--- src/rtl/io_raster_engine.sv ---
// Rectangle raster engine: walks a brush or the whole canvas row-major, one
// registered pixel per cycle, clipping anything that falls outside the canvas.
module io_raster_engine #(
    parameter int COORD_W   = 8,
    parameter int COLOR_W   = 3,
    parameter int BRUSH_W   = 10,
    parameter int BRUSH_H   = 14,
    parameter int CANVAS_X0 = 89,
    parameter int CANVAS_Y0 = 33,
    parameter int CANVAS_W  = 140,
    parameter int CANVAS_H  = 196,
    parameter int BG_COLOR  = 0
) (
    input  logic               clock,
    input  logic               count_reset,
    input  logic               start,
    input  logic               mode,
    input  logic               abort,
    input  logic [COORD_W-1:0] x_in,
    input  logic [COORD_W-1:0] y_in,
    input  logic [COLOR_W-1:0] color_in,
    output logic [COORD_W-1:0] x_out,
    output logic [COORD_W-1:0] y_out,
    output logic [COLOR_W-1:0] color_out,
    output logic               plot,
    output logic               busy,
    output logic               done
);

    localparam int SUM_W = COORD_W + 1;
    localparam int MAX_W = (CANVAS_W > BRUSH_W) ? CANVAS_W : BRUSH_W;
    localparam int MAX_H = (CANVAS_H > BRUSH_H) ? CANVAS_H : BRUSH_H;
    localparam int CX_W  = (MAX_W > 1) ? $clog2(MAX_W) : 1;
    localparam int CY_W  = (MAX_H > 1) ? $clog2(MAX_H) : 1;

    localparam logic [CX_W-1:0] BRUSH_X_LAST  = CX_W'(BRUSH_W - 1);
    localparam logic [CY_W-1:0] BRUSH_Y_LAST  = CY_W'(BRUSH_H - 1);
    localparam logic [CX_W-1:0] CANVAS_X_LAST = CX_W'(CANVAS_W - 1);
    localparam logic [CY_W-1:0] CANVAS_Y_LAST = CY_W'(CANVAS_H - 1);

    localparam logic [31:0] X_LO = 32'(CANVAS_X0);
    localparam logic [31:0] X_HI = 32'(CANVAS_X0 + CANVAS_W - 1);
    localparam logic [31:0] Y_LO = 32'(CANVAS_Y0);
    localparam logic [31:0] Y_HI = 32'(CANVAS_Y0 + CANVAS_H - 1);

    typedef enum logic [1:0] {
        S_IDLE = 2'd0,
        S_RUN  = 2'd1,
        S_DONE = 2'd2
    } state_t;

    state_t             state_q;
    logic [1:0]         rst_sync_q;
    logic               mode_q;
    logic [COORD_W-1:0] base_x_q;
    logic [COORD_W-1:0] base_y_q;
    logic [COLOR_W-1:0] color_q;
    logic [CX_W-1:0]    cnt_x_q;
    logic [CY_W-1:0]    cnt_y_q;

    logic               ready_s;
    logic               sel_mode_s;
    logic [COORD_W-1:0] base_x_s;
    logic [COORD_W-1:0] base_y_s;
    logic [COLOR_W-1:0] color_s;
    logic [CX_W-1:0]    last_x_s;
    logic [CY_W-1:0]    last_y_s;
    logic               at_end_s;
    logic [CX_W-1:0]    cnt_x_d;
    logic [CY_W-1:0]    cnt_y_d;
    logic [SUM_W-1:0]   sum_x_d;
    logic [SUM_W-1:0]   sum_y_d;
    logic               plot_d;

    // The window test uses the unwrapped sum so coordinates past 2^COORD_W clip.
    function automatic logic in_window(input logic [SUM_W-1:0] v,
                                       input logic [31:0] lo,
                                       input logic [31:0] hi);
        logic [31:0] w;
        w = 32'(v);
        return (w >= lo) && (w <= hi);
    endfunction

    assign ready_s = rst_sync_q[1];

    // Operation geometry, next counter position and the pixel that position maps to.
    always_comb begin
        sel_mode_s = mode_q;
        base_x_s   = base_x_q;
        base_y_s   = base_y_q;
        color_s    = color_q;
        if (state_q == S_IDLE) begin
            sel_mode_s = mode;
            base_x_s   = x_in;
            base_y_s   = y_in;
            color_s    = color_in;
        end else begin
            sel_mode_s = mode_q;
        end

        last_x_s = BRUSH_X_LAST;
        last_y_s = BRUSH_Y_LAST;
        if (sel_mode_s) begin
            base_x_s = COORD_W'(CANVAS_X0);
            base_y_s = COORD_W'(CANVAS_Y0);
            color_s  = COLOR_W'(BG_COLOR);
            last_x_s = CANVAS_X_LAST;
            last_y_s = CANVAS_Y_LAST;
        end else begin
            last_x_s = BRUSH_X_LAST;
            last_y_s = BRUSH_Y_LAST;
        end

        at_end_s = (cnt_x_q == last_x_s) && (cnt_y_q == last_y_s);

        cnt_x_d = '0;
        cnt_y_d = '0;
        if (state_q != S_RUN) begin
            cnt_x_d = '0;
            cnt_y_d = '0;
        end else if (cnt_x_q == last_x_s) begin
            cnt_x_d = '0;
            cnt_y_d = cnt_y_q + CY_W'(1);
        end else begin
            cnt_x_d = cnt_x_q + CX_W'(1);
            cnt_y_d = cnt_y_q;
        end

        sum_x_d = SUM_W'(base_x_s) + SUM_W'(cnt_x_d);
        sum_y_d = SUM_W'(base_y_s) + SUM_W'(cnt_y_d);
        plot_d  = in_window(sum_x_d, X_LO, X_HI) && in_window(sum_y_d, Y_LO, Y_HI);
    end

    // Reset release is synchronised so a start cannot race the deassertion edge.
    always_ff @(posedge clock or negedge count_reset) begin
        if (!count_reset) begin
            rst_sync_q <= 2'b00;
        end else begin
            rst_sync_q <= {rst_sync_q[0], 1'b1};
        end
    end

    // Control FSM; every output is registered here alongside the counters.
    always_ff @(posedge clock or negedge count_reset) begin
        if (!count_reset) begin
            state_q   <= S_IDLE;
            mode_q    <= 1'b0;
            base_x_q  <= '0;
            base_y_q  <= '0;
            color_q   <= '0;
            cnt_x_q   <= '0;
            cnt_y_q   <= '0;
            x_out     <= '0;
            y_out     <= '0;
            color_out <= '0;
            plot      <= 1'b0;
            busy      <= 1'b0;
            done      <= 1'b0;
        end else begin
            case (state_q)
                S_IDLE: begin
                    done <= 1'b0;
                    if (start && ready_s) begin
                        state_q   <= S_RUN;
                        mode_q    <= mode;
                        base_x_q  <= x_in;
                        base_y_q  <= y_in;
                        color_q   <= color_in;
                        cnt_x_q   <= cnt_x_d;
                        cnt_y_q   <= cnt_y_d;
                        x_out     <= sum_x_d[COORD_W-1:0];
                        y_out     <= sum_y_d[COORD_W-1:0];
                        color_out <= color_s;
                        plot      <= plot_d;
                        busy      <= 1'b1;
                    end else begin
                        plot <= 1'b0;
                        busy <= 1'b0;
                    end
                end
                S_RUN: begin
                    if (abort) begin
                        state_q <= S_IDLE;
                        cnt_x_q <= '0;
                        cnt_y_q <= '0;
                        plot    <= 1'b0;
                        busy    <= 1'b0;
                        done    <= 1'b0;
                    end else if (at_end_s) begin
                        state_q <= S_DONE;
                        plot    <= 1'b0;
                        busy    <= 1'b0;
                        done    <= 1'b1;
                    end else begin
                        cnt_x_q   <= cnt_x_d;
                        cnt_y_q   <= cnt_y_d;
                        x_out     <= sum_x_d[COORD_W-1:0];
                        y_out     <= sum_y_d[COORD_W-1:0];
                        color_out <= color_s;
                        plot      <= plot_d;
                        busy      <= 1'b1;
                    end
                end
                S_DONE: begin
                    state_q <= S_IDLE;
                    cnt_x_q <= '0;
                    cnt_y_q <= '0;
                    plot    <= 1'b0;
                    busy    <= 1'b0;
                    done    <= 1'b0;
                end
                default: begin
                    state_q <= S_IDLE;
                    plot    <= 1'b0;
                    busy    <= 1'b0;
                    done    <= 1'b0;
                end
            endcase
        end
    end

    io_raster_engine_chk u_chk (
        .clock       (clock),
        .count_reset (count_reset),
        .plot        (plot),
        .busy        (busy),
        .done        (done)
    );

endmodule

// Output-protocol properties of the raster engine.
module io_raster_engine_chk (
    input logic clock,
    input logic count_reset,
    input logic plot,
    input logic busy,
    input logic done
);

    a_done_not_busy: assert property (@(posedge clock) disable iff (!count_reset)
        !(done && busy));

    a_plot_in_run: assert property (@(posedge clock) disable iff (!count_reset)
        plot |-> busy);

    a_done_single: assert property (@(posedge clock) disable iff (!count_reset)
        done |=> !done);

endmodule
--- config.mk ---
export PLATFORM = ihp-sg13g2
export DESIGN_NAME = io_raster_engine
export DESIGN_NICKNAME = d
export VERILOG_FILES = /design/src/rtl/io_raster_engine.sv
export SDC_FILE = /design/constraint.sdc
export NUM_CORES = 1
export LEC_CHECK = 0
export ABC_AREA = 1
export BUFFER_PORTS_ARGS = -buffer_cell sg13g2_buf_4
export CAP_MARGIN = 20
export CORE_MARGIN = 20
export CORE_UTILIZATION = 40
export CTS_CLUSTER_SIZE = 5
export DETAILED_ROUTE_END_ITERATION = 16
export GPL_TIMING_DRIVEN = 0
export MAX_ROUTING_LAYER = Metal4
export PLACE_DENSITY_LB_ADDON = 0.08
export SLEW_MARGIN = 20
export SYNTH_ARGS = -nofsm -noshare
export SYNTH_HDL_FRONTEND = slang
export SYNTH_HIERARCHICAL = 1
export SYNTH_SLANG_ARGS = --single-unit
--- constraint.sdc ---
create_clock -name clock -period 3.6 [get_ports clock]
set_clock_uncertainty 0.2 [all_clocks]
set_input_delay 0.18 -clock clock [delete_from_list [all_inputs] [get_ports clock]]
set_output_delay 0.18 -clock clock [all_outputs]
set_load 0.01 [all_outputs]
==> metrics.md, run 1 <==
| Metric | Value |
|---|---|
| Drc violations | 0 |
| Status | finished with violations |
| Startpoint class of the critical path | register |
| Final ANT Viol Nets | 0 |
| Worst-path clk slew | ~0.03 ns |
| Die Height | 168 um |
| Switching share of power | 0.209 |
| Synthesized area | roughly 6600 um2 |
| Top post-synthesis cells by area | dfrbpq_1 46%, nand2_1 11%, a21oi_1 5.5% |
| Critical Path AT | about 2.7 ns |
| CP required | roughly 3.6 ns |
| Maximum VDD drop | 1620 uV |
| Rel. slew slack | 0.899 |
| R2R Setup Slk | roughly 0.90 ns |
| Final setup fails | 0 |
| IO Port Bufs | 44 |
| PwrDens | ~250 nW/um2 |
| Critical R2R Launch | state_q[1] |
| Sequential Power Share | 0.547 |
| DRT Pass-1 Iters | 4 |
| Synthesis Warnings | 3 |
| Number of antenna violations at the first check in global routing | 0 |
| Area delta synth->final | 24.3% |
| Internal power | roughly 1.6 mW |
| Gp weighted congestion | between 0.6 and 0.7 |
| Syn nets | roughly 480 |
| Max_cap viols | 0 |
| Tot GR Track Use | 0.0939 |
| Hold_sp | base_x_q[3] |
| Fillcell total | 957 |
| Post-synthesis sequential area ratio | 0.462 |
| WHS Endpoint | base_x_q[3] |
| Sw Pwr | 0.425 mW |
| Clock buffer depth | 2 |
| RR Endpoint | plot |
| Setup bufs post-CTS | 0 |
| Clk Latency, worst-skew pair | roughly 0.33 ns |
| Hold WC Path Type | reg2reg |
| Final min period | around 2.7 ns |
| Synth top area share | 0.462 |
| CTS H-tree depth | 4 |
| TritonCTS clock tree | done |
| Mapped Cells | approximately 450 |
| Final Instance Area | roughly 8200 um2 |
| Placeable Area | between 15000 and 20000 um2 |
| Comb power frac | 0.190 |
| Num Clock Sinks | 62 |
| Placed Instance Area | 7400 um2 |
| Die area | roughly 28000 um2 |
| Final #Nets | around 600 |
| Starting DRC count in detailed routing | approximately 120 |
| Critical path class | reg2reg |
| Post-synthesis register bit count | 62 |
| Max Clk Rate | roughly 0.37 GHz |
| Avg Cell Area, Syn | roughly 14 um2 |
| Worst Path Max Fanout | 8 |
| Largest area contributor in the netlist | dfrbpq_1 |
| Number of global-route vias before repair | 3407 |
| Final Max Tran Viols | 0 |
| # diodes | 0 |
| Clock root cell | buf_4 |
| Violated checks | fanout limit |
| Period Utilization, post-route | 0.751 |
| Std-Cell Rows | 33 |
| Layout cell share with drive strength beyond 1 | 0.142 |
| Nature of the critical path endpoint | register |
| Vias | ~3200 |
| Final Hold Viols | 0 |
| CTS resizes | 0 |
| Total Wirelength | ~13000 um |
| Hpwl dp | around 11000 um |
| Gr ovfl total | 0 |
| # hold bufs at CTS | 23 |
| Pin count of the biggest net entering global routing | 17 |
| Reg2Reg Depth | 23 |
| Die Wd | roughly 170 um |
| I/O pin total | 46 |
| Final TNS setup | 0 ns |
| Leakage | about 530 nW |
| Tap Cells | 0 |
| TritonCTS buffer count | 17 |
| Clk pwr share | 0.263 |
| Min Hold Slack | approximately 0.09 ns |
| Distinct cells, synth | 28 |
| Vias per cell | about 5.7 |
| Initial Util | 0.413 |
| Max-fanout violation count | 1 |
| Routed WL per cell | around 24 um |
| Hold Path Stages | 2 |
| Worst Tran Pin Value | approximately 0.25 ns |
| First-pass GRT wire length | ~21000 um |
| RSZ-0062 raised after global routing | no |
-- synthesized netlist by cell type --
cell,count
nand2_2,8
buf_8,1
nand4_1,2
nor2b_1,11
inv_2,1
inv_1,37
dfrbpq_1,62
nor2_1,37
mux2_1,19
or2_1,1
nor4_1,2
a21oi_1,40
tiehi,1
and2_1,2
buf_4,1
nor2_2,4
nand2b_1,12
xor2_1,13
xnor2_1,16
nand3_1,18
buf_1,13
a21o_1,2
nor3_2,1
nor3_1,8
o21ai_1,35
nand2_1,104
inv_4,2
a21oi_2,1
-- worst max-delay path, stage by stage, from the launching register on --
cell	delay, ns
dfrbpq_1	0.23
nor2_2	0.06
buf_4	0.09
buf_1	0.17
nand2_1	0.06
nand3_1	0.10
nand2_2	0.06
nand3_1	0.12
inv_2	0.06
nand3_1	0.18
nor2_2	0.16
nand2_2	0.07
nor2_2	0.09
nand2_1	0.07
xnor2_1	0.15
nand2_1	0.09
xnor2_1	0.15
nand2_1	0.06
nand4_1	0.10
nor2b_1	0.08
nand2_1	0.07
nor2_1	0.07
nand2_1	0.05
nor2b_1	0.05
-- worst max-delay path by stage --
stage	slack (ns)	cells past startpoint	start	end
after floorplan	1.43	22	state_q[1]	plot
after global placement	1.10	22	state_q[1]	plot
after detailed placement	0.90	23	state_q[1]	plot
after CTS	0.89	23	state_q[1]	plot
after global routing	0.62	23	state_q[1]	plot
final	0.90	23	state_q[1]	plot
-- cells by family (layout without fill, tap and decap cells) --
kind of cell    count (synthesis)  count (layout)  share of synthesized area
buf+inv                        55             166                     0.0552
other cells                     1               1                    0.00110
flops                          62              62                      0.462
simple gates                  210             210                      0.256
xor+xnor                       29              29                     0.0640
mux                            19              19                     0.0524
compound gates                 78              78                      0.109
-- cells in the final DEF, fill, tap and decap left out, types with 13 or more instances in the layout --
cell	n
mux2_1	19
buf_8	17
inv_1	39
a21oi_1	40
o21ai_1	35
nand2_1	104
dlygate4sd3_1	23
nor2_1	37
buf_4	46
buf_1	38
xnor2_1	16
nand3_1	18
dfrbpq_1	62
xor2_1	13
-- flip-flops by register name (all words and copies together), names as in the netlist --
| register | flops |
|---|---|
| base_x_q | 8 |
| y_out | 8 |
| state_q | 2 |
| mode_q | 1 |
| cnt_x_q | 8 |
| cnt_y_q | 8 |
| busy | 1 |
| x_out | 8 |
| color_q | 3 |
| done | 1 |
| color_out | 3 |
| rst_sync_q | 2 |
| base_y_q | 8 |
| plot | 1 |
-- cell type report --
| cell class | instances | area, um2 | share of cell area |
|---|---|---|---|
| inverters | 40 | 230 | 0.0282 |
| multi-input cells | 336 | 3170 | 0.388 |
| tie cells | 1 | 7.26 | 0.000888 |
| clock buffers | 17 | 392 | 0.0479 |
| repair buffers | 92 | 1200 | 0.146 |
| plain buffers | 15 | 132 | 0.0162 |
| clock inverters | 2 | 10.9 | 0.00133 |
| flip-flops and latches | 62 | 3040 | 0.371 |
-- metal layers --
metal	wire length (um)	share of wire	up-vias	GRT usage
Metal4	186	0.014	0	0
Metal2	7190	0.54	1440	0.170
Metal1	-	-	1736	-
Metal5	0	0	-	-
Metal3	5970	0.45	35	0.107
-- through the flow --
stage / cells / worst slack [ns] / total power [mW] / utilization
after floorplan: 454 / 1.43 / 1.33 / -
after global routing: 565 / 0.624 / 2.13 / 0.513
final: 565 / 0.897 / 2.04 / 0.513
after global placement: 498 / 1.10 / 1.48 / 0.453
after CTS: 565 / 0.886 / 2.06 / 0.513
after detailed placement: 523 / 0.897 / 1.50 / 0.465
-- power by group through the flow --
| stage | clock (mW) | combinational, mW | sequential [mW] |
|---|---|---|---|
| 2_1_floorplan | 0 | 0.199 | 1.13 |
| 3_3_place_gp | 0 | 0.364 | 1.12 |
| 3_5_place_dp | 0 | 0.379 | 1.12 |
| 4_1_cts | 0.551 | 0.397 | 1.11 |
| 5_1_grt | 0.578 | 0.432 | 1.12 |
| 6_report | 0.536 | 0.387 | 1.11 |
(Power assumes the default switching activity.)
==> inputs of run 2 (changes only) <==
==> constraint.sdc (replaced) <==
create_clock -name clock -period 2.3 [get_ports clock]
set_clock_uncertainty 0.2 [all_clocks]
set_input_delay 0.115 -clock clock [delete_from_list [all_inputs] [get_ports clock]]
set_output_delay 0.115 -clock clock [all_outputs]
set_load 0.01 [all_outputs]
==> run 2 against run 1 <==
Effect of this change: critical path depth fell by 2; register-to-register slack got worse by 0.90 ns; clock-buffer cell count did not move; critical endpoint unchanged; fmax rose by 17%; cell count rose by 7.1%; the flow finishes with violations (fanout limit, setup timing); global-route usage rose by 0.41 points; combinational power rose by 71%; sequential power rose by 57%; routed wire length rose by 5.6%; non-clock buffer count rose by 40.
==> metrics.md, run 2 (synthesis gave the netlist of run 1 again) <==
| Metric | Value |
|---|---|
| Worst-path clk slew | 0.03 ns (about the same) |
| Min Hold Slack | 0.0576 ns (-0.0317 ns) |
| Clock buffer depth | 2 (unchanged) |
| Gp weighted congestion | 0.612 (unchanged) |
| DRT Metal2 WL | 7790 um (+8.4%) |
| Final ANT Viol Nets | 0 (unchanged) |
| Worst Slack Setup Final | -0.00758 ns (-0.905 ns) |
| Pin count of the biggest net entering global routing | 17 (unchanged) |
| Critical path class | reg2reg |
| CP required | 2.32 ns (-1.29 ns) |
| Startpoint class of the critical path | register |
| R2R Setup Slk | -0.008 ns (-0.90 ns) |
| Final Max Tran Viols | 0 (unchanged) |
| Internal power | 2.56 mW (+59%) |
| PwrDens | 374 nW/um2 (+50%) |
| TritonCTS clock tree | done |
| Hold_sp | start |
| # diodes | 0 (unchanged) |
| Max Clk Rate | 0.433 GHz (+17%) |
| Commonest non-fill, non-tap cell in the layout | nand2_1 |
| Gr ovfl total | 0 (unchanged) |
| Sw Pwr | 0.686 mW (+61%) |
| Vias | 3355 (+4.5%) |
| Hold WC Path Type | in2reg |
| RR Endpoint | plot |
| Reg2Reg Depth | 21 (-8.7%) |
| I/O pin total | 46 (unchanged) |
| Rel. slew slack | 0.899 (about the same) |
| First-pass GRT wire length | 22300 um (+4.8%) |
| Die Wd | 168 um (unchanged) |
| IO Port Bufs | 44 (unchanged) |
| Starting DRC count in detailed routing | 100 (-15%) |
| Initial Util | 0.413 (unchanged) |
| Final Hold Viols | 0 (unchanged) |
| Max-fanout violation count | 1 (unchanged) |
| Hpwl dp | 10700 um (unchanged) |
| WHS Endpoint | base_y_q[7] |
| Number of global-route vias before repair | 3541 (+3.9%) |
| Routed wl Metal3 | 6150 um (+3.0%) |
| Critical R2R Launch | state_q[1] |
| Period Utilization, post-route | 1.00 (+0.252) |
| Max_cap viols | 0 (unchanged) |
| Violated checks | fanout limit, setup timing |
| TritonCTS buffer count | 17 (unchanged) |
| Tot GR Track Use | 0.0980 (+0.00413) |
| Metal4 routed WL | 147 um (-21%) |
| Sequential Power Share | 0.537 (-0.010) |
| Hold Path Stages | 6 (+4) |
| Maximum VDD drop | 3980 uV (+150%) |
| Worst Tran Pin Value | 0.254 ns (-0.000842 ns) |
| Vias per cell | 5.55 (-2.4%) |
| CTS H-tree depth | 4 (unchanged) |
| Die area | 28300 um2 (unchanged) |
| RSZ-0062 raised after global routing | yes |
| Clock root cell | buf_4 |
| Final #Nets | 629 (+6.8%) |
| Tap Cells | 0 (unchanged) |
| Num Clock Sinks | 62 (unchanged) |
| Total power | 3.24 mW (+59%) |
| Std-Cell Rows | 33 (unchanged) |
| Number of antenna violations at the first check in global routing | 0 (unchanged) |
| Highest layer used for signal routing | Metal4 |
| Routed WL per cell | 23.3 um (-1.4%) |
| Layout cell share with drive strength beyond 1 | 0.210 (+0.0683) |
| Die Height | 168 um (unchanged) |
| Total Wirelength | 14100 um (+5.6%) |
| Clk pwr share | 0.259 (-0.004) |
| Final setup fails | 1 (+1) |
| Critical Path AT | 2.33 ns (-0.39 ns) |
| Clk Latency, worst-skew pair | 0.33 ns (about the same) |
| Area delta synth->final | 31.9% |
| DRT Pass-1 Iters | 4 (unchanged) |
| Drc violations | 0 (unchanged) |
| Nature of the critical path endpoint | register |
| Worst Path Max Fanout | 4 (-4) |
| Final min period | 2.31 ns (-0.395 ns) |
| Status | finished with violations |
| Comb power frac | 0.203 (+0.013) |
| Commonest non-fill, non-tap cells in the layout | 90 x nand2_1, 60 x buf_1, 58 x dfrbpq_1 |
| Leakage | 503 nW (-4.4%) |
| Placeable Area | 15900 um2 (unchanged) |
| Switching share of power | 0.211 (+0.00263) |
## run 2: changes by cell type in the layout (fill, tap and decap cells not counted), moves of 3 or more
cell,delta
nor2_1,-4
buf_4,+4
buf_2,+11
a21oi_2,+5
nand2_2,+14
a21oi_1,-5
buf_8,+3
nand2_1,-14
buf_1,+22
dfrbpq_2,+4
dfrbpq_1,-4
nor2_2,+4
## run 2: worst max path at each step
stage	startpoint	cells after the start	slack, ns	to
CTS	state_q[1]	23	-0.01	plot
detailed placement	state_q[1]	23	-0.40	plot
global route	state_q[1]	22	-0.20	plot
finish	state_q[1]	21	-0.008	plot
floorplan	state_q[1]	22	0.13	plot
global placement	state_q[1]	22	-0.20	plot
## run 2: what timing repair did
item / 4_1_cts / 5_1_grt
hold buffers: 23 / 0
setup buffers: 33 / 9
hold endpoints to repair: 35 / 0
endpoints found under the setup margin: 22 / 23
pin swaps: 21 / 20
resized for setup: 36 / 22
## run 2: through the flow
stage          setup WS, ns  area (um2)   util  setup TNS [ns]  instances
2_1_floorplan         0.134        6580      -               0        454
3_3_place_gp         -0.198        7220  0.453          -0.364        498
3_5_place_dp         -0.403        7400  0.465           -4.70        523
4_1_cts             -0.0122        8580  0.539         -0.0122        598
5_1_grt              -0.199        8670  0.545          -0.506        605
6_report           -0.00758        8670  0.545        -0.00758        605
## run 2: final cells by class
type	count	area, um2
plain buffers	14	142
clock buffers	17	392
clock inverters	2	10.9
fillers	932	7250
inverters	40	232
multi-input cells	336	3270
flip-flops and latches	62	3040
tie cells	1	7.26
repair buffers	133	1570
## run 2: layer usage
metal | GRT usage | up-vias
Metal2 | 0.181 | 1497
Metal4 | 0 | 0
Metal1 | - | 1820
Metal3 | 0.110 | 38
Metal5 | - | -
## run 2: critical path: stages, from the launching register on
cell and delay (ns):
dfrbpq_2 0.21, inv_4 0.03, nand2_2 0.07, nand2_1 0.05
nand3_1 0.10, nand2_2 0.07, nand3_1 0.12, inv_2 0.07
nand3_1 0.12, buf_2 0.13, nand2_2 0.05, xnor2_1 0.12
buf_1 0.10, buf_1 0.08, buf_1 0.08, buf_1 0.08
xor2_1 0.15, a21oi_1 0.09, nor2_1 0.06, and2_1 0.09
nand2_1 0.05, nor2b_1 0.07
## run 2: power by group through the flow
stage          logic, mW  clock network [mW]  registers (mW)
2_1_floorplan      0.312                   0            1.76
3_3_place_gp       0.570                   0            1.75
5_1_grt            0.731               0.904            1.76
3_5_place_dp       0.593                   0            1.76
4_1_cts            0.659               0.863            1.74
6_report           0.660               0.840            1.74
==> inputs of run 3 (changes only) <==
==> constraint.sdc (replaced) <==
create_clock -name clock -period 2.4 [get_ports clock]
set_clock_uncertainty 0.2 [all_clocks]
set_input_delay 0.12 -clock clock [delete_from_list [all_inputs] [get_ports clock]]
set_output_delay 0.12 -clock clock [all_outputs]
set_load 0.01 [all_outputs]
==> run 3 against run 2 <==
Effect of this change: the run ends with fanout limit unresolved; first-iteration DRC count rose by 19%; clock power fell by 4.3%; fmax fell by 0.79%; total power fell by 4.5%; largest cell class unchanged; highest routed layer unchanged.
==> metrics.md, run 3 (synthesis gave the netlist of run 1 again) <==
| Metric | Value |
|---|---|
| Internal power | 2.45 mW (-4.3%) |
| Violated checks | fanout limit |
| Area delta synth->final | 31.1% |
| Max stage delay on crit path | 0.22 ns (about the same) |
| Period Utilization, post-route | 0.969 (-0.0341) |
| Cell breakdown of the critical path | nor2_2 -> buf_8 -> buf_16 -> nand2_2 -> nand3_1 -> nand2_2 -> nand3_1 -> inv_2 -> nand3_1 -> nor2_2 -> a21oi_1 -> o21ai_1 -> xnor2_1 -> buf_1 -> xnor2_1 -> nand2_1 -> a21oi_1 -> nor2_1 -> and2_1 -> nand2_1 -> nor2b_1 |
| Drc violations | 0 (unchanged) |
| CP required | 2.41 ns (+0.09 ns) |
| Final Max Tran Viols | 0 (unchanged) |
| Vias | 3371 (+0.48%) |
| Worst Path Max Fanout | 5 (+1) |
| Sw Pwr | 0.651 mW (-5.1%) |
| Number of antenna violations at the first check in global routing | 0 (unchanged) |
| Number of global-route vias before repair | 3449 (-2.6%) |
| Critical-path top delay cell | dfrbpq_2 |
| Layout cell share with drive strength beyond 1 | 0.201 (-0.00925) |
| TritonCTS buffer count | 17 (unchanged) |
| First-pass GRT wire length | 21600 um (-3.4%) |
| Worst-path clk slew | 0.03 ns (about the same) |
| Leakage | 509 nW (+1.1%) |
| Comb power frac | 0.202 (about the same) |
| Num Clock Sinks | 62 (unchanged) |
| Switching share of power | 0.210 (-0.00131) |
| DRT Metal2 WL | 7440 um (-4.5%) |
| Status | finished with violations |
| CTS H-tree depth | 4 (unchanged) |
| Cell mode on critical path | nand3_1 |
| Hpwl dp | 10700 um (unchanged) |
| Max_cap viols | 0 (unchanged) |
| Commonest non-fill, non-tap cell in the layout | nand2_1 |
| Gr ovfl total | 0 (unchanged) |
| CP bufs+invs | 4 (-3) |
| Die Wd | 168 um (unchanged) |
| Critical Path AT | 2.34 ns (about the same) |
| Worst Tran Pin Value | 0.248 ns (-0.00581 ns) |
| Routed WL per cell | 23.2 um (-0.22%) |
| Nature of the critical path endpoint | register |
| Final #Nets | 622 (-1.1%) |
| IO Port Bufs | 44 (unchanged) |
| Die Height | 168 um (unchanged) |
| Std-Cell Rows | 33 (unchanged) |
| Max Clk Rate | 0.430 GHz (-0.79%) |
| TritonCTS clock tree | done |
| Final min period | 2.33 ns (+0.0184 ns) |
| Startpoint class of the critical path | register |
| PwrDens | 359 nW/um2 (-3.9%) |
| Die area | 28300 um2 (unchanged) |
| Maximum VDD drop | 3730 uV (-6.2%) |
| Vias per cell | 5.64 (+1.7%) |
| DRT Pass-1 Iters | 4 (unchanged) |
| Fillcell total | 925 (-0.75%) |
| Tot GR Track Use | 0.0948 (-0.00316) |
| Clock buffer depth | 2 (unchanged) |
| Pin count of the biggest net entering global routing | 17 (unchanged) |
| Final ANT Viol Nets | 0 (unchanged) |
| Critical path class | reg2reg |
| Final setup fails | 0 (-1) |
| Max-fanout violation count | 1 (unchanged) |
| Initial Util | 0.413 (unchanged) |
| RSZ-0062 raised after global routing | yes |
| I/O pin total | 46 (unchanged) |
| Metal4 routed WL | 290 um (+97%) |
| Placeable Area | 15900 um2 (unchanged) |
| Hold WC Path Type | in2reg |
| Clk pwr share | 0.259 (about the same) |
| Rel. slew slack | 0.901 (+0.00232) |
| Routed wl Metal3 | 6160 um (+0.20%) |
| Clock root cell | buf_4 |
| Gp weighted congestion | 0.612 (unchanged) |
| # diodes | 0 (unchanged) |
| Total Wirelength | 13900 um (-1.4%) |
| Commonest non-fill, non-tap cells in the layout | 91 x nand2_1, 60 x dfrbpq_1, 55 x buf_1 |
| Final Hold Viols | 0 (unchanged) |
| Sequential Power Share | 0.539 (+0.002) |
| Final TNS setup | 0 ns (+0.00758 ns) |
| Total power | 3.10 mW (-4.5%) |
| Tap Cells | 0 (unchanged) |
| Starting DRC count in detailed routing | 119 (+19%) |
| CP delay by family, top | simple AND/OR/NAND/NOR gates |
| Clk Latency, worst-skew pair | 0.33 ns (about the same) |
-- run 3: power groups by stage --
stage | registers [mW] | clock network, mW | logic (mW)
3_3_place_gp | 1.68 | 0 | 0.546
3_5_place_dp | 1.68 | 0 | 0.568
2_1_floorplan | 1.69 | 0 | 0.299
5_1_grt | 1.68 | 0.867 | 0.693
6_report | 1.67 | 0.804 | 0.624
4_1_cts | 1.67 | 0.827 | 0.609
-- run 3: per-stage QoR --
step / util / hold slack (ns) / cell area, um2 / setup slack (ns) / instances
5_1_grt: 0.542 / 0.0533 / 8630 / -0.127 / 598
3_3_place_gp: 0.453 / -0.0147 / 7220 / -0.0979 / 498
3_5_place_dp: 0.465 / -0.0158 / 7400 / -0.303 / 523
6_report: 0.542 / 0.0485 / 8630 / 0.0740 / 598
4_1_cts: 0.521 / 0.0307 / 8300 / 0.00345 / 574
2_1_floorplan: - / -0.0164 / 6580 / 0.234 / 454
-- run 3: final timing paths --
kind / from / depth (start not counted) / to / slack [ns]
max: state_q[1] / 21 / plot / 0.07
min: start / 7 / cnt_y_q[4] / 0.05
max reg2reg: state_q[1] / 21 / plot / 0.07
min reg2reg: base_x_q[3] / 2 / base_x_q[3] / 0.09
max in group asynchronous: count_reset / 5 / cnt_y_q[7] / 1.09
min in group asynchronous: count_reset / 3 / state_q[1] / 0.30
-- run 3: cell type report --
type | count | area [um2] | area share
buffer | 15 | 147 | 0.0170
clock buffer | 17 | 392 | 0.0454
clock inverter | 2 | 10.9 | 0.00126
inverter | 40 | 230 | 0.0267
multi-input combinational | 336 | 3260 | 0.378
sequential | 62 | 3040 | 0.353
tie | 1 | 7.26 | 0.000841
timing repair buffer | 125 | 1530 | 0.178
-- run 3: metal layers --
layer   GRT usage  share of wire  vias to the layer above
Metal2      0.171           0.54                     1518
Metal4          0          0.021                        0
Metal3      0.109           0.44                       48
Metal1          -              -                     1805
Metal5          -              0                        -
-- run 3: worst min-delay path: cells and delay by family --
kind	cells	cell delay, ns
compound gates	3	0.15
buf+inv	2	0.16
simple gates	2	0.09
-- run 3: what timing repair did --
action | CTS | global route
endpoints found under the setup margin | 21 | 21
pin swaps | 6 | 27
hold buffers | 23 | 0
hold endpoints to repair | 34 | 0
gates resized for setup | 18 | 32
setup buffers | 9 | 24
